<file path="src/rtl/button_event_scheduler.sv">
// button_event_scheduler: shared-tick debouncer for N_BTN buttons feeding one round-robin event port.
// Define AUTOREPEAT_EN to add per-channel auto-repeat events every REPEAT_TICKS ticks while held.
module button_event_scheduler #(
   parameter int N_BTN        = 4,
   parameter int TICK_DIV     = 50000,
   parameter int STABLE_CNT   = 4,
   parameter int REPEAT_TICKS = 100
) (
   input  logic                     clk,
   input  logic                     reset,
   input  logic [N_BTN-1:0]         btn_raw,
   output logic [N_BTN-1:0]         btn_level,
   output logic                     evt_valid,
   input  logic                     evt_ready,
   output logic [$clog2(N_BTN)-1:0] evt_id,
   output logic                     overrun
);
   localparam int IW = $clog2(N_BTN);
   localparam int PW = $clog2(TICK_DIV);
   localparam int CW = $clog2(STABLE_CNT + 1);

   logic [N_BTN-1:0] sync1_q, sync2_q, level_q, level_d, prev_q, pend_q, pend_d;
   logic [N_BTN-1:0] set, grant, held, busy, rpt;
   logic [PW-1:0]    presc_q, presc_d;
   logic [CW-1:0]    cnt_q [N_BTN];
   logic [CW-1:0]    cnt_d [N_BTN];
   logic [IW-1:0]    rr_q, rr_d, id_q, id_d, sel;
   logic             valid_q, valid_d, ovr_q, ovr_d, tick, found, adv;

   assign tick    = presc_q == PW'(TICK_DIV - 1);
   assign presc_d = tick ? '0 : presc_q + 1'b1;

   always_comb begin
      level_d = level_q;
      for (int i = 0; i < N_BTN; i++) begin
         cnt_d[i] = cnt_q[i];
         if (tick) begin
            if (sync2_q[i] == level_q[i]) cnt_d[i] = '0;
            else if (cnt_q[i] == CW'(STABLE_CNT - 1)) begin
               level_d[i] = ~level_q[i];
               cnt_d[i]   = '0;
            end else cnt_d[i] = cnt_q[i] + 1'b1;
         end
      end
   end

`ifdef AUTOREPEAT_EN
   localparam int RW = $clog2(REPEAT_TICKS + 1);
   logic [RW-1:0] rep_q [N_BTN];
   logic [RW-1:0] rep_d [N_BTN];

   always_comb begin
      for (int i = 0; i < N_BTN; i++) begin
         rpt[i]   = tick & level_q[i] & (rep_q[i] == RW'(REPEAT_TICKS - 1));
         rep_d[i] = (!level_q[i] || rpt[i]) ? '0 : tick ? rep_q[i] + 1'b1 : rep_q[i];
      end
   end

   always_ff @(posedge clk or posedge reset) begin
      if (reset) for (int i = 0; i < N_BTN; i++) rep_q[i] <= '0;
      else rep_q <= rep_d;
   end
`else
   logic rpt_unused;
   assign rpt        = '0;
   assign rpt_unused = REPEAT_TICKS > 0;
`endif

   assign set = (level_q & ~prev_q) | rpt;

   always_comb begin
      sel   = '0;
      found = 1'b0;
      for (int i = N_BTN - 1; i >= 0; i--)
         if (pend_q[i]) begin
            sel   = IW'(i);
            found = 1'b1;
         end
      // lowest pending index at or above rr_q overrides the wrapped choice
      for (int i = N_BTN - 1; i >= 0; i--)
         if (pend_q[i] && IW'(i) >= rr_q) sel = IW'(i);
      adv   = !valid_q || evt_ready;
      grant = '0;
      if (adv && found) grant[sel] = 1'b1;
      valid_d = adv ? found : valid_q;
      id_d    = (adv && found) ? sel : id_q;
      rr_d    = (adv && found) ? ((sel == IW'(N_BTN - 1)) ? '0 : sel + 1'b1) : rr_q;
      // a channel still presented and not yet accepted counts as pending
      for (int i = 0; i < N_BTN; i++) held[i] = valid_q && !evt_ready && id_q == IW'(i);
      busy   = (pend_q & ~grant) | held;
      pend_d = (pend_q & ~grant) | (set & ~held);
      ovr_d  = |(set & busy);
   end

   always_ff @(posedge clk or posedge reset) begin
      if (reset) begin
         sync1_q <= '0;
         sync2_q <= '0;
         presc_q <= '0;
         level_q <= '0;
         prev_q  <= '0;
         pend_q  <= '0;
         rr_q    <= '0;
         id_q    <= '0;
         valid_q <= 1'b0;
         ovr_q   <= 1'b0;
         for (int i = 0; i < N_BTN; i++) cnt_q[i] <= '0;
      end else begin
         sync1_q <= btn_raw;
         sync2_q <= sync1_q;
         presc_q <= presc_d;
         level_q <= level_d;
         prev_q  <= level_q;
         pend_q  <= pend_d;
         rr_q    <= rr_d;
         id_q    <= id_d;
         valid_q <= valid_d;
         ovr_q   <= ovr_d;
         cnt_q   <= cnt_d;
      end
   end

   assign btn_level = level_q;
   assign evt_valid = valid_q;
   assign evt_id    = id_q;
   assign overrun   = ovr_q;
endmodule
</file>
<file path="config.mk">
export PLATFORM = asap7
export DESIGN_NAME = button_event_scheduler
export DESIGN_NICKNAME = d
export VERILOG_FILES = /design/src/rtl/button_event_scheduler.sv
export SDC_FILE = /design/constraint.sdc
export NUM_CORES = 1
export LEC_CHECK = 0
export ABC_AREA = 0
export BUFFER_PORTS_ARGS = -buffer_cell BUFx4_ASAP7_75t_R
export CORE_ASPECT_RATIO = 0.9
export CORE_UTILIZATION = 52
export CORNER = TC
export DETAILED_ROUTE_END_ITERATION = 8
export GPL_ROUTABILITY_DRIVEN = 1
export PLACE_DENSITY = 0.77
export SYNTH_ARGS = -nofsm -noshare
export SYNTH_HDL_FRONTEND = slang
export SYNTH_SLANG_ARGS = --single-unit
</file>
<file path="constraint.sdc">
# times in ps, capacitances in fF
create_clock -name clk -period 580 [get_ports clk]
set_clock_uncertainty 15 [all_clocks]
set_input_delay 116 -clock clk [delete_from_list [all_inputs] [get_ports clk]]
set_output_delay 116 -clock clk [all_outputs]
set_load 3 [all_outputs]
</file>
======== Word level (Yosys, flattened, before mapping) ========
Cells that the tools add are included.
word-level totals
  bits in latches ......................... 0
  output and inout port bits .............. 8
  ROM bits ................................ 0
  bits in writable memories ............... 0
  bits of input ports ..................... 7
  memories ................................ 0
  register bits ........................... 54
  logic and storage cells ................. 101
operators by class
  eq/ne operators ......................... 13
  magnitude comparators ................... 5
  div/mod/pow operators ................... 0
  muxes and demuxes ....................... 24
  $add $sub $neg .......................... 6
  bitwise operators ....................... 17
  shifts and indexed selects .............. 0
  multipliers ............................. 0
  reductions and logical operators ........ 19
operators with widths
  kind                   count
  $mux 3                 8
  $add 16x1->16 const B  1
  $and 4x4->4            4
  $eq 16x16->1 const B   1
  $mux 16                1
  $mux 2                 8
  $add 3x1->3 const B    4
  $eq 3x2->1 const B     4
  $not 4->4              3
  $reduce_and 3->1       4
  $logic_and 1x1->1      10
  $not 1->1              8
  $or 4x4->4             2
  $eq 2x2->1 const B     3
  $mux 1                 5
  $eq 1x1->1             4
  $ge 1x2->1 const A     2
  $mux 4                 1
  $reduce_or 4->1        1
  $lt 2x3->1 const B     1
  $add 2x1->2 const B    1
  $demux 1 s2            1
  $eq 2x1->1 const B     1
  $ge 2x1->1 const B     1
  other kinds (4)        5

======== Logic depth before layout (Yosys ltp) ========
Gate-level depths: netlist of the first run.
  depth in word-level cells ............... 17
  depth in mapped cells ................... 7
  depth with buffers taken out ............ 5

======== Worst setup path before layout of the first run ========
OpenSTA, ideal clock, no wires.
  path kind ............................... flip-flop to flip-flop
  start point ............................. register presc_q[0]
  end point ............................... register presc_q[15]
  arrival ................................. 304.8 ps
  clock period less this slack ............ 328.2 ps
  buffers on the path ..................... 1
  setup time .............................. 8.4 ps
  data required time ...................... 556.6 ps
  cell stages (with the launch flop) ...... 7
  setup slack ............................. 251.8 ps
  path through ............................ DFFASRHQNx1 -> OR4x1 -> OR5x1 -> BUFx3 -> OR4x1 -> OA211x2 -> AO21x2
on the way
  word-level cells in the longest chain between the ends .. 2
ends and longest elaborated chain
  item                                           RTL line  text
  from (decl)                                    24        logic [PW-1:0] presc_q, presc_d;
  from (signal assigned)                         111       presc_q <= presc_d;
  $add 16x1->16 or $eq 16x16->1 (tied branches)  31, 30
  $mux 16 *                                      31        assign presc_d = tick ? '0 : presc_q + 1'b1;
  via presc_d[15]                                24
Mark *: on every way through the listed nets, which the timed path passes. The rest lies on a longest branch.
A chain may end at the register's enable or synchronous reset.

======== Final worst setup path of the first run ========
Same ends and word-level chain as after synthesis.

==> reports/results.txt, run 1 <==
top cells by area, synth = DFFASRHQNx1 (54%), XOR2x2 (5.0%), OA21x2 (4.8%), INVx1 (3.9%), AO21x1 (3.0%)
Hold-fix buffers, CTS = 0
Initial DRC Count = 67
fin nets = 313
Pins Over Slew Limit = 0
Setup Fix Bufs, Post-CTS = 0
grt total ovfl = 0
DP HPWL = 405 um
Ys Warns = 1
final setup vio count = 0
M4 WL = 42 um
final instance area = 43.5 um2
Critical Path AT = 387 ps
Mapped Area = 38.2 um2
IO Pins = 15
critical path launch point type = flop
commonest cells in the netlist = DFFASRHQNx1 (54), INVx1 (34), OA21x2 (18), AO21x1 (13), XOR2x2 (12)
number of detailed-route iterations in the first pass = 3
latest clock arrival within the worst-skew pair = 57 ps
Avg WL per Cell = 1.51 um
worst slew pin tran = 248 ps
required time of the critical path = 625 ps
Root Driver = BUFx2
cell count after synthesis = 241
CTS Buf Count = 5
via/cell ratio = 6.35
drt drc = 0
n_diodes = 0
HP Class = reg -> reg
placed inst area = 43.0 um2
GPL Wtd Cong = 0.576
num rows = 29
initial core utilization = 0.544
Synth Register Bits = 54
largest net degree at the start of global routing = 55
first-pass GRT wire length = 951 um
RSZ-0062 raised after global routing = false
fmax = 2930 MHz
Vias = 2,313
Yosys top cell by area = DFFASRHQNx1
Final ANT Viol Nets = 0
FF/Latch Area = 20.5 um2
Fin Setup TNS = 0 ps
die height = 10.1 um
gr usage total = 0.0642
area of the multi-input gates = 15.5 um2
Final Cycle Share = 0.589
M2 wire length = 226 um
Die Wd = 11.0 um
DIE AREA = 112 um2
Clk pin slew, worst setup/hold paths = 43 ps
PwrDens = 3650 nW/um2
Synth top area share = 0.536
post-synthesis sequential area ratio = 0.536
CTS tree = built
Max Cap Viol = 0
most instantiated library cell after synthesis = DFFASRHQNx1
VDD IR-drop max = 1.24 mV
Filler Cell Count = 381
worst-path fanout max = 6
P_leak = 30.6 nW
min Tclk post-route = 342 ps
Critical Path End Type = flop
M3 wire len = 269 um
# resized after CTS = 0
Syn Area/Cell = 0.158 um2
Synth cell types = 31
worst-case clock buffer depth = 2
critical path type = reg -> reg
ys flop type = DFFASRHQNx1
vias in the first global route = 2,134
outcome = completed
Clock Sink Count = 54
asr flop ratio synth = 1.00
layout cell share with drive strength beyond 1 = 0.252
H-tree depth = 2
area of the core = 70.2 um2
area grow syn2layout = 13.9%
max_slew headroom = 0.227
port bufs = 14
final hold violations = 0
final wirelength = 549 um
-- cell usage in the layout (no fill, tap or decap), drive strengths merged, types with 10 or more instances in the layout --
cell	instances
DFFASRHQN	54
TIEHI	54
INV	34
BUF	21
OA21	18
AO21	14
XOR2	12
AND2	11
OR4	11
AND3	10
-- layout make-up --
class / instances / share of cell area
Sequential cell: 54 / 0.471
Multi-Input combinational cell: 143 / 0.357
Tie cell: 54 / 0.0543
Tap cell: 58 / 0.0389
Inverter: 34 / 0.0345
Timing Repair Buffer: 14 / 0.0329
Clock buffer: 7 / 0.0117
-- registers in the layout (all words and copies together) (netlist names) --
signal     flops
rr_q           2
prev_q         4
overrun        1
pend_q         4
evt_id         2
cnt_q         12
presc_q       16
btn_level      4
evt_valid      1
sync1_q        4
sync2_q        4
-- worst max-delay path: stages, from the launching register on --
cell	delay (ps)
DFFASRHQNx1	84
OR4x1	51
OR5x1	71
OR4x1	58
OA211x2	39
AO21x2	26
-- final timing paths --
kind,startpoint,to,slack (ps),cells after the start
hold / removal,sync1_q[3],sync2_q[3],28,1
setup / recovery,presc_q[0],presc_q[15],238,5
hold reg to reg,sync1_q[3],sync2_q[3],28,1
setup reg to reg,presc_q[0],presc_q[15],238,5
max in group asynchronous,reset,cnt_q[9],396,2
min in group asynchronous,reset,sync2_q[3],89,2
-- metrics by stage --
stage / utilization / setup WS (ps) / power (mW) / std cells / hold WS (ps)
6_report: 0.619 / 238 / 0.159 / 364 / 28.5
5_1_grt: 0.619 / 230 / 0.165 / 364 / 31.4
4_1_cts: 0.619 / 239 / 0.160 / 364 / 29.8
3_5_place_dp: 0.612 / 236 / 0.118 / 357 / 32.5
3_3_place_gp: 0.612 / 240 / 0.117 / 357 / 31.8
2_1_floorplan: - / 252 / 0.112 / 294 / 31.6
-- power breakdown --
part / switching, mW / internal [mW]
Combinational: 0.0189 / 0.0145
Sequential: 0.00774 / 0.0740
Clock: 0.0311 / 0.0122
-- logic make-up after synthesis --
logic type / share of synthesized area
buffers and inverters: 0.0565
AO/OA/AOI/OAI: 0.174
AND/OR/NAND/NOR: 0.178
XOR/XNOR: 0.0546
flip-flops: 0.536
other: 0.00115
-- layer usage --
metal,vias to the layer above,share of wire,global-route usage
M1,897,-,-
M6,0,0,0
M5,0,0.018,0.0165
M3,105,0.49,0.121
M4,13,0.077,0.0205
M2,1298,0.41,0.158
M7,-,0,0
Power figures use the tool's default switching activity.
==> run 2: changes to the inputs <==
==> constraint.sdc (replaced) <==
# times in ps, capacitances in fF
create_clock -name clk -period 356 [get_ports clk]
set_clock_uncertainty 15 [all_clocks]
set_input_delay 71.2 -clock clk [delete_from_list [all_inputs] [get_ports clk]]
set_output_delay 71.2 -clock clk [all_outputs]
set_load 3 [all_outputs]
==> reports/results.txt, run 2 (synthesis results as in run 1) <==
Reg2Reg Depth = 5
Pins Over Slew Limit = 0
Top Registers = presc_q (16), cnt_q (12)
M4 WL = 48 um
critical path launch point type = flop
Critical Path AT = 372 ps
Die Wd = 11.0 um
n_diodes = 0
outcome = completed
cell mode on critical path = OR4x1
port bufs = 14
final setup vio count = 0
placed inst area = 43.9 um2
CP Buf/Inv Count = 0
die height = 10.1 um
HP Class = in -> reg
worst slew pin tran = 101 ps
most frequent cells in the layout = DFFASRHQNx1 (54), TIEHIx1 (54), INVx1 (33)
Hold EP = evt_valid
GPL Wtd Cong = 0.560
Clock Sink Count = 54
Vias = 2,421
CTS Buf Count = 5
first-pass GRT wire length = 1010 um
Final Non-Filler Cells = 379
Max Cap Viol = 0
reg-to-reg endpoint = presc_q[15]
Top delay family on crit path = simple AND/OR/NAND/NOR gates
sw frac = 0.347
fin nets = 327
Seq pwr share = 0.467
slowest stage cell, crit path = DFFASRHQNx1
Top reg by flops = presc_q
IO Pins = 15
reg2reg start = presc_q[3]
Setup WS post-layout = 29.3 ps
fmax = 3060 MHz
critical path type = reg -> reg
Critical Path End Type = flop
R2R Setup Slk = 29 ps
Sw Pwr = 97.8 uW
via/cell ratio = 6.39
P_leak = 33.4 nW
Comb power frac = 0.207
Clk pin slew, worst setup/hold paths = 48 ps
largest net degree at the start of global routing = 33
DP HPWL = 433 um
DIE AREA = 112 um2
Final Cycle Share = 0.918
final wirelength = 586 um
area grow syn2layout = 17.9%
CTS tree = built
M2 wire length = 229 um
worst-path fanout max = 5
final instance area = 45.0 um2
vias in the first global route = 2,275
final hold violations = 0
overall power = 282 uW
PwrDens = 6270 nW/um2
worst-case clock buffer depth = 2
Largest stage delay, worst path = 78 ps
Final ANT Viol Nets = 0
num rows = 29
RSZ-0062 raised after global routing = false
final core occ = 0.641
clock power share = 0.326
required time of the critical path = 401 ps
min Tclk post-route = 327 ps
H-tree depth = 2
Fin Setup TNS = 0 ps
number of detailed-route iterations in the first pass = 3
Pint = 184 uW
Hold Path Stages = 2
initial core utilization = 0.544
latest clock arrival within the worst-skew pair = 58 ps
Initial DRC Count = 61
VDD IR-drop max = 2.07 mV
layout cell share with drive strength beyond 1 = 0.287
M3 wire len = 296 um
Critical Path Start = presc_q[3]
Avg WL per Cell = 1.55 um
pre-CTS setup slack = 31.8 ps
Post-Place Cells = 367
area of the core = 70.2 um2
max_slew headroom = 0.684
grt total ovfl = 0
max FFs per register = 16
WHS = 7.58 ps
drt drc = 0
Root Driver = BUFx2
Worst Hold Launch = evt_ready
gr usage total = 0.0689
CP Cell Sequence = OR4x1 > OR5x1 > OR4x1 > OA211x2 > AO21x2
## run 2: area by class of cell
cell class,count,area (um2)
clock buffers,8,0.816
fillers,361,25.2
inverters,34,1.50
multi-input cells,143,15.5
flip-flops and latches,54,20.5
well taps,58,1.69
tie cells,54,2.36
repair buffers,28,2.65
## run 2: how the worst max path moves through the flow
stage                        to  slack (ps)  cells after the start
floorplan           presc_q[15]          28                      6
global placement    presc_q[15]          34                      5
detailed placement  presc_q[15]          32                      5
CTS                 presc_q[15]          30                      5
global route        presc_q[15]          23                      5
finish              presc_q[15]          29                      5
## run 2: power by group through the flow
| stage | sequential [mW] | clock (mW) | combinational, mW |
|---|---|---|---|
| global placement | 0.136 | 0 | 0.0570 |
| floorplan | 0.130 | 0 | 0.0523 |
| CTS | 0.131 | 0.0935 | 0.0583 |
| detailed placement | 0.136 | 0 | 0.0573 |
| finish | 0.132 | 0.0921 | 0.0584 |
| global route | 0.132 | 0.0987 | 0.0616 |
## run 2: per-layer routing
layer,vias up,part of all wire,track usage
M5,0,0.020,0.0173
M7,-,0,0
M2,1362,0.39,0.152
M4,11,0.082,0.0191
M6,0,0,0
M3,122,0.51,0.146
M1,926,-,-
## run 2: what timing repair did
action | 4_1_cts | 5_1_grt
gates resized for setup | 0 | 0
hold buffers | 4 | 0
hold endpoints to repair | 4 | 0
setup buffers | 0 | 0
==> run 3: changes to the inputs <==
--- a/config.mk
+++ b/config.mk
@@ -7,12 +7,14 @@
 export LEC_CHECK = 0
 export ABC_AREA = 0
 export BUFFER_PORTS_ARGS = -buffer_cell BUFx4_ASAP7_75t_R
+export CELL_PAD_IN_SITES_DETAIL_PLACEMENT = 0
+export CELL_PAD_IN_SITES_GLOBAL_PLACEMENT = 1
 export CORE_ASPECT_RATIO = 0.9
-export CORE_UTILIZATION = 52
+export CORE_UTILIZATION = 50
 export CORNER = TC
 export DETAILED_ROUTE_END_ITERATION = 8
 export GPL_ROUTABILITY_DRIVEN = 1
-export PLACE_DENSITY = 0.77
+export PLACE_DENSITY = 0.86
 export SYNTH_ARGS = -nofsm -noshare
 export SYNTH_HDL_FRONTEND = slang
 export SYNTH_SLANG_ARGS = --single-unit
==> reports/results.txt, run 3 (synthesis results as in run 1) <==
critical path launch point type = flop
DP HPWL = 439 um
gr usage total = 0.0667
layout cell share with drive strength beyond 1 = 0.280
DIE AREA = 115 um2
# resized after CTS = 0
clock power share = 0.343
Final ANT Viol Nets = 0
P_leak = 33.2 nW
final hold violations = 0
Fin Setup TNS = 0 ps
Top reg by flops = presc_q
Vias = 2,396
max FFs per register = 16
CTS tree = built
Pins Over Slew Limit = 0
area grow syn2layout = 18.1%
fin nets = 324
M4 WL = 47 um
M3 wire len = 313 um
final core occ = 0.606
GPL Wtd Cong = 0.540
Hold Path Stages = 2
number of detailed-route iterations in the first pass = 3
port bufs = 14
drt drc = 0
HP Class = in -> reg
via/cell ratio = 6.34
vias in the first global route = 2,301
Max Cap Viol = 0
most frequent cells in the layout = DFFASRHQNx1 (54), TIEHIx1 (54), INVx1 (33)
IO Pins = 15
required time of the critical path = 404 ps
final instance area = 45.1 um2
Seq pwr share = 0.455
largest net degree at the start of global routing = 55
Reg2Reg Depth = 5
Setup Fix Bufs, Post-CTS = 0
min Tclk post-route = 327 ps
Clock Sink Count = 54
Die Wd = 11.2 um
Critical Path AT = 375 ps
die height = 10.3 um
area of the core = 74.4 um2
Avg WL per Cell = 1.58 um
M2 wire length = 224 um
latest clock arrival within the worst-skew pair = 60 ps
first-pass GRT wire length = 1020 um
n_diodes = 0
PwrDens = 6400 nW/um2
final setup vio count = 0
initial core utilization = 0.514
worst-case clock buffer depth = 2
worst slew pin tran = 228 ps
H-tree depth = 2
Comb power frac = 0.202
placed inst area = 43.7 um2
Final Cycle Share = 0.919
VDD IR-drop max = 2.46 mV
Hold-fix buffers, CTS = 4
RSZ-0062 raised after global routing = false
CTS Buf Count = 5
Clk pin slew, worst setup/hold paths = 51 ps
max_slew headroom = 0.288
outcome = completed
fmax = 3060 MHz
worst-path fanout max = 5
Sw Pwr = 103 uW
WHS = 5.21 ps
Critical Path End Type = flop
grt total ovfl = 0
Top Registers = presc_q (16), cnt_q (12)
num rows = 30
final wirelength = 598 um
Initial DRC Count = 45
sw frac = 0.356
Pint = 186 uW
Root Driver = BUFx2
critical path type = reg -> reg
==> run 3: changes by cell type in the layout (fill, tap and decap cells not counted), sizes merged <==
cell / delta
BUF: -4
CKINVDC: +1
==> run 3: through the flow <==
stage / std cells / total power [mW] / setup slack (ps)
3_5_place_dp: 366 / 0.193 / 32.2
3_3_place_gp: 366 / 0.192 / 37.6
2_1_floorplan: 294 / 0.182 / 27.8
4_1_cts: 378 / 0.290 / 31.1
5_1_grt: 378 / 0.300 / 23.5
6_report: 378 / 0.289 / 28.8
==> run 3: final timing paths <==
path	startpoint	endpoint	slack (ps)
worst max-delay path	presc_q[0]	presc_q[15]	29
worst min-delay path	evt_ready	evt_valid	5
worst max register to register	presc_q[0]	presc_q[15]	29
worst min register to register	sync1_q[0]	sync2_q[0]	26
max in group asynchronous	reset	cnt_q[6]	230
min in group asynchronous	reset	sync2_q[2]	50
==> run 3: power by group through the flow <==
stage | clock (mW) | sequential, mW | combinational [mW]
6_report | 0.0991 | 0.131 | 0.0582
4_1_cts | 0.101 | 0.131 | 0.0581
3_5_place_dp | 0 | 0.136 | 0.0571
3_3_place_gp | 0 | 0.136 | 0.0565
2_1_floorplan | 0 | 0.130 | 0.0523
5_1_grt | 0.106 | 0.132 | 0.0615
==> run 3: cell type report <==
type / instances / area (um2)
multi-input cells: 143 / 15.5
well taps: 60 / 1.75
flip-flops and latches: 54 / 20.5
clock buffers: 7 / 0.773
tie cells: 54 / 2.36
repair buffers: 25 / 2.39
fillers: 381 / 29.3
inverters: 34 / 1.50
clock inverters: 1 / 0.321
==> run 3: worst max-delay path: stages, from the launching register on <==
cell and delay [ps]:
DFFASRHQNx1 88, OR4x1 51, OR5x1 57, OR4x1 54, OA211x2 39, AO21x2 26
==> run 3: metal layers <==
| layer | up-vias | GRT usage | share of wire |
|---|---|---|---|
| M1 | 920 | - | - |
| M2 | 1349 | 0.152 | 0.37 |
| M3 | 112 | 0.138 | 0.52 |
| M4 | 15 | 0.0201 | 0.079 |
| M5 | 0 | 0.0149 | 0.022 |
| M6 | 0 | 0 | 0 |
| M7 | - | 0 | 0 |
